==> config.mk <==
export PLATFORM = asap7
export DESIGN_NAME = port_fifo
export DESIGN_NICKNAME = d
export VERILOG_FILES = /design/src/rtl/port_fifo.sv
export SDC_FILE = /design/constraint.sdc
export NUM_CORES = 1
export LEC_CHECK = 0
export BUFFER_PORTS_ARGS = -buffer_cell BUFx2_ASAP7_75t_R
export CAP_MARGIN = 20
export CORE_MARGIN = 1.5
export CORE_UTILIZATION = 50
export CORNER = TC
export CTS_CLUSTER_DIAMETER = 5
export CTS_CLUSTER_SIZE = 16
export DETAILED_ROUTE_END_ITERATION = 7
export GPL_TIMING_DRIVEN = 1
export PLACE_DENSITY = 0.82
export SLEW_MARGIN = 20
export SYNTH_ARGS = -nofsm -noshare
export SYNTH_HDL_FRONTEND = slang
export SYNTH_SLANG_ARGS = --single-unit
==> constraint.sdc <==
# times in ps, capacitances in fF
create_clock -name clk -period 478 [get_ports clk]
set_input_delay 71.7 -clock clk [delete_from_list [all_inputs] [get_ports clk]]
set_output_delay 71.7 -clock clk [all_outputs]
set_load 0.5 [all_outputs]
==> src/rtl/port_fifo.sv <==
// Per-port output FIFO downstream of the 1:2 demux: buffers words in order,
// delivers them on pop with a registered output, and reports occupancy flags.
module port_fifo #(
    parameter int DATA_WIDTH = 8,
    parameter int ADDR_WIDTH = 2,
    parameter int AF_THRESH  = 3,
    parameter int AE_THRESH  = 1
) (
    input  logic                  clk,
    input  logic                  reset,
    input  logic [DATA_WIDTH-1:0] data_in,
    input  logic                  push,
    input  logic                  pop,
    output logic [DATA_WIDTH-1:0] data_out,
    output logic                  valid_out,
    output logic                  full,
    output logic                  empty,
    output logic                  almost_full,
    output logic                  almost_empty,
    output logic                  fifo_error,
    output logic [ADDR_WIDTH:0]   count
);

    localparam int DEPTH = 2 ** ADDR_WIDTH;
    localparam logic [ADDR_WIDTH:0] FULL_CNT = (ADDR_WIDTH + 1)'(DEPTH);
    localparam logic [ADDR_WIDTH:0] AF_CNT   = (ADDR_WIDTH + 1)'(AF_THRESH);
    localparam logic [ADDR_WIDTH:0] AE_CNT   = (ADDR_WIDTH + 1)'(AE_THRESH);

    logic [DATA_WIDTH-1:0] mem [DEPTH];

    logic [ADDR_WIDTH-1:0] wr_ptr_q, wr_ptr_d;
    logic [ADDR_WIDTH-1:0] rd_ptr_q, rd_ptr_d;
    logic [ADDR_WIDTH:0]   count_q, count_d;
    logic [DATA_WIDTH-1:0] data_out_q, data_out_d;
    logic                  valid_q, valid_d;
    logic                  error_q, error_d;
    logic                  wr_en, rd_en;

    always_comb begin
        rd_en      = pop && (count_q != '0);
        // A pop on a full FIFO frees the slot the simultaneous push lands in.
        wr_en      = push && ((count_q != FULL_CNT) || rd_en);
        wr_ptr_d   = wr_ptr_q;
        rd_ptr_d   = rd_ptr_q;
        count_d    = count_q;
        data_out_d = data_out_q;
        valid_d    = 1'b0;
        error_d    = error_q | (push && !wr_en) | (pop && !rd_en);

        if (wr_en) begin
            wr_ptr_d = wr_ptr_q + 1'b1;
        end
        if (rd_en) begin
            rd_ptr_d   = rd_ptr_q + 1'b1;
            data_out_d = mem[rd_ptr_q];
            valid_d    = 1'b1;
        end
        case ({wr_en, rd_en})
            2'b10:   count_d = count_q + 1'b1;
            2'b01:   count_d = count_q - 1'b1;
            default: count_d = count_q;
        endcase
    end

    always_ff @(posedge clk) begin
        if (!reset) begin
            wr_ptr_q   <= '0;
            rd_ptr_q   <= '0;
            count_q    <= '0;
            data_out_q <= '0;
            valid_q    <= 1'b0;
            error_q    <= 1'b0;
        end else begin
            wr_ptr_q   <= wr_ptr_d;
            rd_ptr_q   <= rd_ptr_d;
            count_q    <= count_d;
            data_out_q <= data_out_d;
            valid_q    <= valid_d;
            error_q    <= error_d;
        end
    end

    // Storage is not cleared by reset, but reset still blocks a write.
    always_ff @(posedge clk) begin
        if (reset && wr_en) begin
            mem[wr_ptr_q] <= data_in;
        end
    end

    assign data_out     = data_out_q;
    assign valid_out    = valid_q;
    assign fifo_error   = error_q;
    assign count        = count_q;
    assign full         = (count_q == FULL_CNT);
    assign empty        = (count_q == '0);
    assign almost_full  = (count_q >= AF_CNT);
    assign almost_empty = (count_q <= AE_CNT);

endmodule
==> asap7_excerpts/config.mk <==
# From asap7/config.mk (excerpt)
# A value set with ?= is a default, which the design's own settings replace.
export DONT_USE_CELLS          = *x1p*_ASAP7* *xp*_ASAP7*
export DONT_USE_CELLS          += SDF* ICG*
export IO_PLACER_H             ?= M4
export IO_PLACER_V             ?= M5
export PLACE_DENSITY ?= 0.60
export MIN_ROUTING_LAYER       ?= M2
export MIN_CLK_ROUTING_LAYER   ?= M4
export MAX_ROUTING_LAYER       ?= M7
==> asap7_excerpts/tech.lef <==
# From asap7/lef/asap7_tech_1x_201209.lef (excerpt)
LAYER M2
  TYPE ROUTING ;
  DIRECTION HORIZONTAL ;
  WIDTH 0.018 ;
  PITCH 0.045 0.036 ;
END M2
LAYER M3
  TYPE ROUTING ;
  DIRECTION VERTICAL ;
  PITCH 0.036 ;
  WIDTH 0.018 ;
END M3
LAYER M4
  TYPE ROUTING ;
  DIRECTION HORIZONTAL ;
  PITCH 0.048 ;
  WIDTH 0.024 ;
END M4
LAYER M5
  TYPE ROUTING ;
  DIRECTION VERTICAL ;
  PITCH 0.048 ;
  WIDTH 0.024 ;
END M5
LAYER M6
  TYPE ROUTING ;
  DIRECTION HORIZONTAL ;
  PITCH 0.064 ;
  WIDTH 0.032 ;
END M6
LAYER M7
  TYPE ROUTING ;
  DIRECTION VERTICAL ;
  PITCH 0.064 ;
  WIDTH 0.032 ;
  TYPE ROUTING ;
  DIRECTION VERTICAL ;
END M7
# From asap7/lef/asap7sc7p5t_28_R_1x_220121a.lef (excerpt)
SITE asap7sc7p5t
  CLASS CORE ;
  SIZE 0.054 BY 0.270 ;
END asap7sc7p5t
==> asap7_excerpts/setRC.tcl <==
# From asap7/setRC.tcl (excerpt)
# Resistance in kohm and capacitance in fF, per um of wire. Final timing uses extracted values instead.
set_layer_rc -layer M2 -resistance 4.62311E-02 -capacitance 1.84542E-01
set_layer_rc -layer M3 -resistance 3.63251E-02 -capacitance 1.53955E-01
set_layer_rc -layer M4 -resistance 2.03083E-02 -capacitance 1.89434E-01
set_layer_rc -layer M5 -resistance 1.93005E-02 -capacitance 1.71593E-01
set_layer_rc -layer M6 -resistance 1.18619E-02 -capacitance 1.76146E-01
set_layer_rc -layer M7 -resistance 1.25311E-02 -capacitance 1.47030E-01
set_wire_rc -signal -resistance 3.23151E-02 -capacitance 1.73323E-01
set_wire_rc -clock -resistance 5.13971E-02 -capacitance 1.44549E-01
==> asap7_excerpts/cells.lib <==
/* Excerpt of the cell library that the flow read, with its values unchanged. It holds, for a
   selection of cell families, the type with the most instances after synthesis. It also covers part
   of the worst setup path after layout. Delay tables are given for some arcs of that path. Units
   and nominal conditions, the same in each file, are given once. Other cells, attributes and tables
   are omitted. */
/* asap7/lib/NLDM/asap7sc7p5t_AO_RVT_TT_nldm_211120.lib.gz */
library (asap7sc7p5t_AO_RVT_TT_nldm_211120) {
  delay_model : table_lookup;
  capacitive_load_unit (1,ff);
  leakage_power_unit : "1pW";
  time_unit : "1ps";
  voltage_unit : "1V";
  nom_temperature : 25;
  nom_voltage : 0.7;
  operating_conditions (PVT_0P7V_25C) {
    process : 1;
    temperature : 25;
    voltage : 0.7;
  }
  cell (AO21x1_ASAP7_75t_R) {
    area : 0.08748;
    leakage_power () {
      value : 121.333;
    }
    pin (Y) {
      direction : output;
      function : "(A1 * A2) + (B)";
    }
    pin (A1) {
      direction : input;
      capacitance : 0.556025;
    }
    pin (A2) {
      direction : input;
      capacitance : 0.57002;
    }
    pin (B) {
      direction : input;
      capacitance : 0.570737;
    }
  }
}
/* asap7/lib/NLDM/asap7sc7p5t_INVBUF_RVT_TT_nldm_220122.lib.gz */
library (asap7sc7p5t_INVBUF_RVT_TT_nldm_211120) {
  lu_table_template (delay_template_7x7_x1) {
    variable_1 : input_net_transition;
    variable_2 : total_output_net_capacitance;
  }
  cell (INVx1_ASAP7_75t_R) {
    area : 0.04374;
    leakage_power () {
      value : 51.1588;
    }
    pin (Y) {
      direction : output;
      function : "!A";
      timing () {
        related_pin : "A";
        timing_sense : negative_unate;
        timing_type : combinational;
        cell_fall (delay_template_7x7_x1) {
          index_1 ("5, 10, 20, 40, 80, 160, 320");
          index_2 ("0.72, 1.44, 2.88, 5.76, 11.52, 23.04, 46.08");
          values ( \
            "6.00518, 8.39622, 13.0781, 22.4237, 41.1426, 78.379, 153.031", \
            "7.71302, 10.1596, 14.8368, 24.1492, 42.761, 80.0613, 154.617", \
            "10.1061, 13.3743, 18.4017, 27.697, 46.399, 83.5346, 158.105", \
            "13.269, 17.8226, 24.5832, 35.049, 53.655, 90.7296, 165.181", \
            "17.3575, 23.7179, 33.1966, 47.1425, 68.0362, 105.158, 179.514", \
            "22.5185, 31.2389, 44.3655, 63.7283, 92.1292, 134.491, 208.906", \
            "28.6074, 40.4989, 58.5851, 85.3283, 124.678, 182.428, 267.697" \
          );
        }
      }
    }
    pin (A) {
      direction : input;
      capacitance : 0.619928;
    }
  }
}
/* asap7/lib/NLDM/asap7sc7p5t_OA_RVT_TT_nldm_211120.lib.gz */
library (asap7sc7p5t_OA_RVT_TT_nldm_211120) {
  cell (OA211x2_ASAP7_75t_R) {
    area : 0.11664;
    leakage_power () {
      value : 158.446;
    }
    pin (Y) {
      direction : output;
      function : "(A1 * B * C) + (A2 * B * C)";
    }
    pin (A1) {
      direction : input;
      capacitance : 0.488092;
    }
    pin (A2) {
      direction : input;
      capacitance : 0.516908;
    }
    pin (B) {
      direction : input;
      capacitance : 0.393812;
    }
    pin (C) {
      direction : input;
      capacitance : 0.404454;
    }
  }
}
/* asap7/lib/NLDM/asap7sc7p5t_SEQ_RVT_TT_nldm_220123.lib */
library (asap7sc7p5t_SEQ_RVT_TT_nldm_220123) {
  lu_table_template (delay_template_7x7) {
    variable_1 : input_net_transition;
    variable_2 : total_output_net_capacitance;
  }
  cell (DFFHQNx1_ASAP7_75t_R) {
    area : 0.2916;
    leakage_power () {
      value : 229.737;
    }
    pin (QN) {
      direction : output;
      function : "IQN";
      timing () {
        related_pin : "CLK";
        timing_sense : non_unate;
        timing_type : rising_edge;
        cell_rise (delay_template_7x7) {
          index_1 ("5, 10, 20, 40, 80, 160, 320");
          index_2 ("0.72, 1.44, 2.88, 5.76, 11.52, 23.04, 46.08");
          values ( \
            "46.8856, 51.7585, 59.6949, 73.0025, 96.6372, 142.289, 233.065", \
            "48.6113, 53.4897, 61.4278, 74.7336, 98.3684, 144.016, 234.801", \
            "51.8696, 56.7494, 64.6866, 77.9935, 101.628, 147.28, 238.056", \
            "57.2704, 62.1524, 70.0953, 83.3979, 107.046, 152.682, 243.462", \
            "64.7174, 69.5804, 77.5282, 90.8352, 114.478, 160.117, 250.894", \
            "74.8327, 79.7006, 87.6505, 100.964, 124.6, 170.263, 261.046", \
            "88.0252, 92.9301, 100.866, 114.184, 137.832, 183.475, 274.383" \
          );
        }
      }
    }
    pin (CLK) {
      direction : input;
      capacitance : 0.474736;
    }
    pin (D) {
      direction : input;
      capacitance : 0.558822;
    }
    ff (IQN,IQNN) {
      clocked_on : "CLK";
      next_state : "!D";
    }
  }
}
---- After elaboration in Yosys (flattened, before gate mapping) ----
Memories as Yosys holds them, arrays and structs flattened. A register that Yosys moved wholly into a read port is not among the register bits.
Cells that the tools add are included.
cells by class
  reductions and logical operators ........ 12
  divide/modulo/power cells ............... 0
  eq/ne operators ......................... 4
  muxes and demuxes ....................... 4
  $mul .................................... 0
  order comparisons ....................... 2
  add/subtract/negate cells ............... 4
  bitwise operators ....................... 2
  shift operators ......................... 0
operators with widths
  cell                                                                                  number
  3-bit one-hot mux with 2 select lines                                                 1
  1-bit logical AND                                                                     5
  2-bit by 1-bit adder with 2-bit output (second input constant)                        2
  3-bit by 1-bit adder with 3-bit output (second input constant)                        1
  3-bit == test (second input constant)                                                 1
  3-bit by 2-bit greater-or-equal comparator with 1-bit output (second input constant)  1
  3-bit by 1-bit <= comparator with 1-bit output (second input constant)                1
  1-bit zero test                                                                       3
  3-bit zero test                                                                       1
  1-bit two-way mux                                                                     3
  3-bit inequality test (second input constant)                                         1
  3-bit nonzero test                                                                    1
  3-bit by 1-bit subtractor with 3-bit output (second input constant)                   1
  2-bit by 1-bit == test with 1-bit output (second input constant)                      1
  2-bit == test (second input constant)                                                 1
  1-bit OR                                                                              2
  2-bit nonzero test                                                                    1
  1-bit logical OR                                                                      1
word-level totals
  bits in read-only memories .............. 0
  logic and storage cells ................. 34
  output and inout port bits .............. 17
  bits in latches ......................... 0
  memory bits (writable) .................. 32
  memories kept ........................... 1
  input bits .............................. 12
  flip-flop bits (word level) ............. 9
memory list
  memory  depth  bits a word  rd ports  clocked after Yosys merged registers in  write ports  RTL line  source
  mem     4      8            1         1                                        1            29        logic [DATA_WIDTH-1:0] mem [DEPTH];

---- Longest topological paths before layout ----
  word-level depth ........................ 8
  depth in mapped cells ................... 6
  depth with buffers taken out ............ 4

---- Least setup slack after synthesis ----
No wires, ideal clock.
  path kind ............................... in2reg
  start ................................... input port pop
  end ..................................... memory mem[3][0]
  setup slack ............................. 234.3 ps
  path buffers ............................ 2
  required time ........................... 458.0 ps
  arrival time ............................ 223.6 ps
  stages .................................. 6
  path through ............................ BUFx3 > OR2x2 > OA211x2 > BUFx6f > NAND2x2 > AO21x1
between the ends
  longest elaborated chain between the ends .. 6
ends and longest elaborated chain
  element                                  RTL line  source
  start, declared                          13        input logic pop,
  1-bit logical AND                        40        rd_en = pop && (count_q != '0);
  1-bit logical OR                         42        wr_en = push && ((count_q != FULL_CNT) || rd_en);
  1-bit logical AND                        42
  1-bit logical AND                        85        if (reset && wr_en) begin
  1-bit two-way mux                        85
  1-bit two-way mux (implied by the code)  86        mem[wr_ptr_q] <= data_in;
  end, declared                            29
No other way between the ends.

---- Final worst setup path ----
  start ................................... register count_q[2], in the netlist count[2]
  end ..................................... output port almost_full
between the ends
  longest elaborated chain between the ends .. 1
ends and longest elaborated chain
  element                                                       RTL line  source
  start, declared                                               33        logic [ADDR_WIDTH:0] count_q, count_d;
  start signal, assigned                                        76        count_q <= count_d;
  3-bit by 2-bit greater-or-equal comparator with 1-bit output  96        assign almost_full = (count_q >= AF_CNT);
  end, declared                                                 18        output logic almost_full,
No other way between the ends.

---- Use of the excerpt's cells after synthesis ----
instances and area
  library cell      number  area of all instances (µm²)
  DFFHQNx1          49      14.288
  INVx1             42      1.837
  OA211x2           28      3.266
  AO21x1            28      2.449
  other types (23)  123     11.708
  total             270     33.549

---- Slew, load and delay along the final worst setup path ----
With extracted wires. A load is pins plus wire; the timer also models wire resistance, so a delay can differ from the table's value at that load.
launch
  path kind ............................... reg2out
  launch clock arrival .................... 55.4 ps
arc by arc
  library cell  arc      edge in and out  input wire delay (ps)  input slew (ps)  fanout  load capacitance (fF)  arc delay (ps)
  DFFHQNx1      CLK->QN  rise->rise       0.0                    40.4             10      8.11                   92.3
  INVx1         A->Y     rise->fall       0.7                    83.8             4       2.58                   31.6
  AO21x1        B->Y     fall->fall       0.1                    36.7             1       0.57                   27.6
  BUFx2         A->Y     fall->fall       0.0                    9.6              1       0.70                   18.4
at the end point
  arrival time ............................ 226.1 ps
  required time ........................... 406.3 ps
  setup slack ............................. 180.2 ps

==> results.md <==
- Crit start category: flop
- GRT overflow: 0
- P_int: 213 µW
- Critical Path AT: 226 ps
- Number of vias per cell: 6.64
- Via count: 2319
- Global placement routability congestion: about 0.52
- Worst min path class: in -> reg
- CTS clk-pin slew, worst paths: roughly 40 ps
- Seq cells post-synth: 49
- Finished Layout Cells: 349
- Crit path required time: 406 ps
- Largest delay contributor family on the critical path: flip-flops
- Syn Area/Cell: 0.124 µm²
- Commonest non-fill, non-tap cell in the layout: DFFHQNx1
- Crit Path Category: reg -> out
- Setup bufs post-CTS: 0
- DR WL/cell: 1.65 µm
- Slowest cell on the critical path: DFFHQNx1
- Synth top area share: 0.426
- Reg2Reg Depth: 4
- VDD IR max: between 1.5 and 2 mV
- Initial DRC Count: 51
- Final setup viols: 0
- Area grow syn2layout: 9.17%
- Hold Path End: mem[0][5]
- Hold Crit Start: data_in[5]
- Worst-Skew Late Latency: between 50 and 60 ps
- CP cell instances: INVx1, AO21x1, BUFx2
- Synth Warn #: 1
- CTS max path bufs: 2
- Syn Nets: 282
- R2R Path End: mem[1][0]
- Global-route usage over all layers: 0.0559
- CTS Hold Bufs: 0
- Site row count: 29
- Total I/O pin count: 29
- Final worst path period share: 0.623
- RSZ-0062 raised after global routing: no
- HPWL after detailed placement: 417 µm
- WHS Path Cells: 2
- Seq/Total Area, Yosys: 0.426
- Drt total wl: 575 µm
- Maximum fanout along the worst path: 10
- P per Cell Area: 8010 nW/µm²
- Number of global-route vias before repair: 1962
- Hold WS: 35.6 ps
- Max-cap violations: 0
- Final Hold Viols: 0
- Status: finished, final reports clean
- Final nets: 303
- Proportion of layout cells with a drive suffix above 1: 0.323
- Die Area: between 100 and 150 µm²
- Port Buffers: 28
- First-pass DRT Iterations: 2
- Crit path time final: 298 ps
- Routed Antenna Nets: 0
- Post-synth top area cell: DFFHQNx1
- Slew Viols, Final: 0
- Initial Util: 0.525
- Clock Skews: 5.01 ps
- Dpl cells: 340
- Largest net degree at the start of global routing: 34
- Core footprint: 63.8 µm²
- Leakage power: 0.0316 µW
- Worst r2r src: count[2]
- Worst slew margin: 0.538
- Cells after Synth: 270
- CTS buffer count: 5
- CTS tree: done
- Combinational power share: 0.233
- R2R Setup Slk: slightly below 200 ps
- Worst Tran Pin Value: roughly 150 ps
- CTS Root Cell: BUFx2
- CTS H-tree depth: 2
- First-pass GRT wire length: 904 µm
- P_sw: 80.7 µW
- Worst path max stage delay: 92 ps
- Residual DRC count: 0
- CTS sink cnt: 49
- Antenna diode count: 0
- Die width: 11.2 µm
- Post-synthesis cell type count: 27
- Setup TNS: 0 ps
- Max Clk Rate: 3.36 GHz
- Switching part of the total: 0.275
- Die Y: around 11 µm
- Worst Path Buf+Inv: 2
- Sequential power share: 0.590
- Clock network power share: 0.177
- Post-Syn Area: roughly 34 µm²
- Top cells by area, synth: DFFHQNx1 43%, OA211x2 9.7%, AO21x1 7.3%
- Cts repair resizes: 0
- Most frequent cells in the layout: 49 x DFFHQNx1, 42 x INVx1, 34 x BUFx2
- Crit. End Element: output pin
[how the worst max path moves through the flow]
stage | start | end | slack [ps] | cells past startpoint
after floorplan | pop | mem[3][0] | 234 | 6
after global placement | rd_ptr_q[1] | data_out[2] | 191 | 4
after detailed placement | rd_ptr_q[1] | data_out[2] | 187 | 4
after CTS | count[2] | almost_full | 179 | 3
after global routing | count[2] | almost_full | 169 | 3
final | count[2] | almost_full | 180 | 3
[per-layer routing]
| layer | wire [µm] | part of all wire | track usage |
|---|---|---|---|
| M2 | 240 | 0.42 | 0.132 |
| M7 | 0 | 0 | 0 |
| M6 | 0 | 0 | 0 |
| M5 | 19 | 0.033 | 0.0173 |
| M4 | 58 | 0.10 | 0.0229 |
| M3 | 256 | 0.45 | 0.101 |
[cells by family (layout without fill, tap and decap cells)]
| kind of cell | Yosys count | after routing | share of synthesized area |
|---|---|---|---|
| AND/OR/NAND/NOR | 87 | 87 | 0.238 |
| AO/OA/AOI/OAI | 72 | 72 | 0.220 |
| buffers and inverters | 59 | 80 | 0.101 |
| flip-flops | 49 | 49 | 0.426 |
| XOR/XNOR | 3 | 3 | 0.0148 |
[worst reg2reg max path: cells and delay by family (launching register included)]
kind             cells  stage delay, ps
flip-flops           1              90
AND/OR/NAND/NOR      2              89
AO/OA/AOI/OAI        2              92
[cell usage after synthesis]
library cell	instances
AO21x1	28
DFFHQNx1	49
XNOR2x1	1
OA211x2	28
OR5x1	1
OA21x2	13
XNOR2x2	1
NAND2x2	4
INVx2	1
NAND2x1	28
BUFx3	7
BUFx2	5
INVx1	42
XOR2x2	1
AND2x2	4
AOI21x1	2
OR4x1	1
OR2x2	3
AND4x1	1
OR3x1	13
BUFx6f	2
OAI21x1	1
NOR2x2	1
BUFx4f	2
AND3x2	1
AND3x1	27
NOR2x1	3
[power groups by stage]
stage	Combinational (µW)	Sequential (µW)	Clock, µW
floorplan	60.6	176	0
global placement	66.2	179	0
detailed placement	67.3	179	0
CTS	67.6	173	52.8
global route	71.9	174	55.9
finish	68.2	173	52.0
[cell type report]
| type | instances | area [µm²] |
|---|---|---|
| multi-input combinational | 162 | 15.9 |
| fill | 347 | 27.2 |
| inverter | 43 | 1.90 |
| timing repair buffer | 30 | 2.33 |
| clock buffer | 7 | 0.554 |
| sequential | 49 | 14.3 |
| tap | 58 | 1.69 |
[flip-flops by register name (all words and copies together) (netlist names)]
name	flops
fifo_error	1
rd_ptr_q	2
valid_out	1
mem	32
wr_ptr_q	2
data_out	8
count	3
[through the flow]
step                      utilization  setup WS [ps]  cell area, µm²  total power, µW
after global placement          0.560            191            35.8              245
final                           0.574            180            36.6              293
after floorplan                     -            234            33.5              236
after detailed placement        0.560            187            35.8              246
after global routing            0.574            169            36.6              302
after CTS                       0.569            179            36.3              294
(Power assumes the default switching activity.)
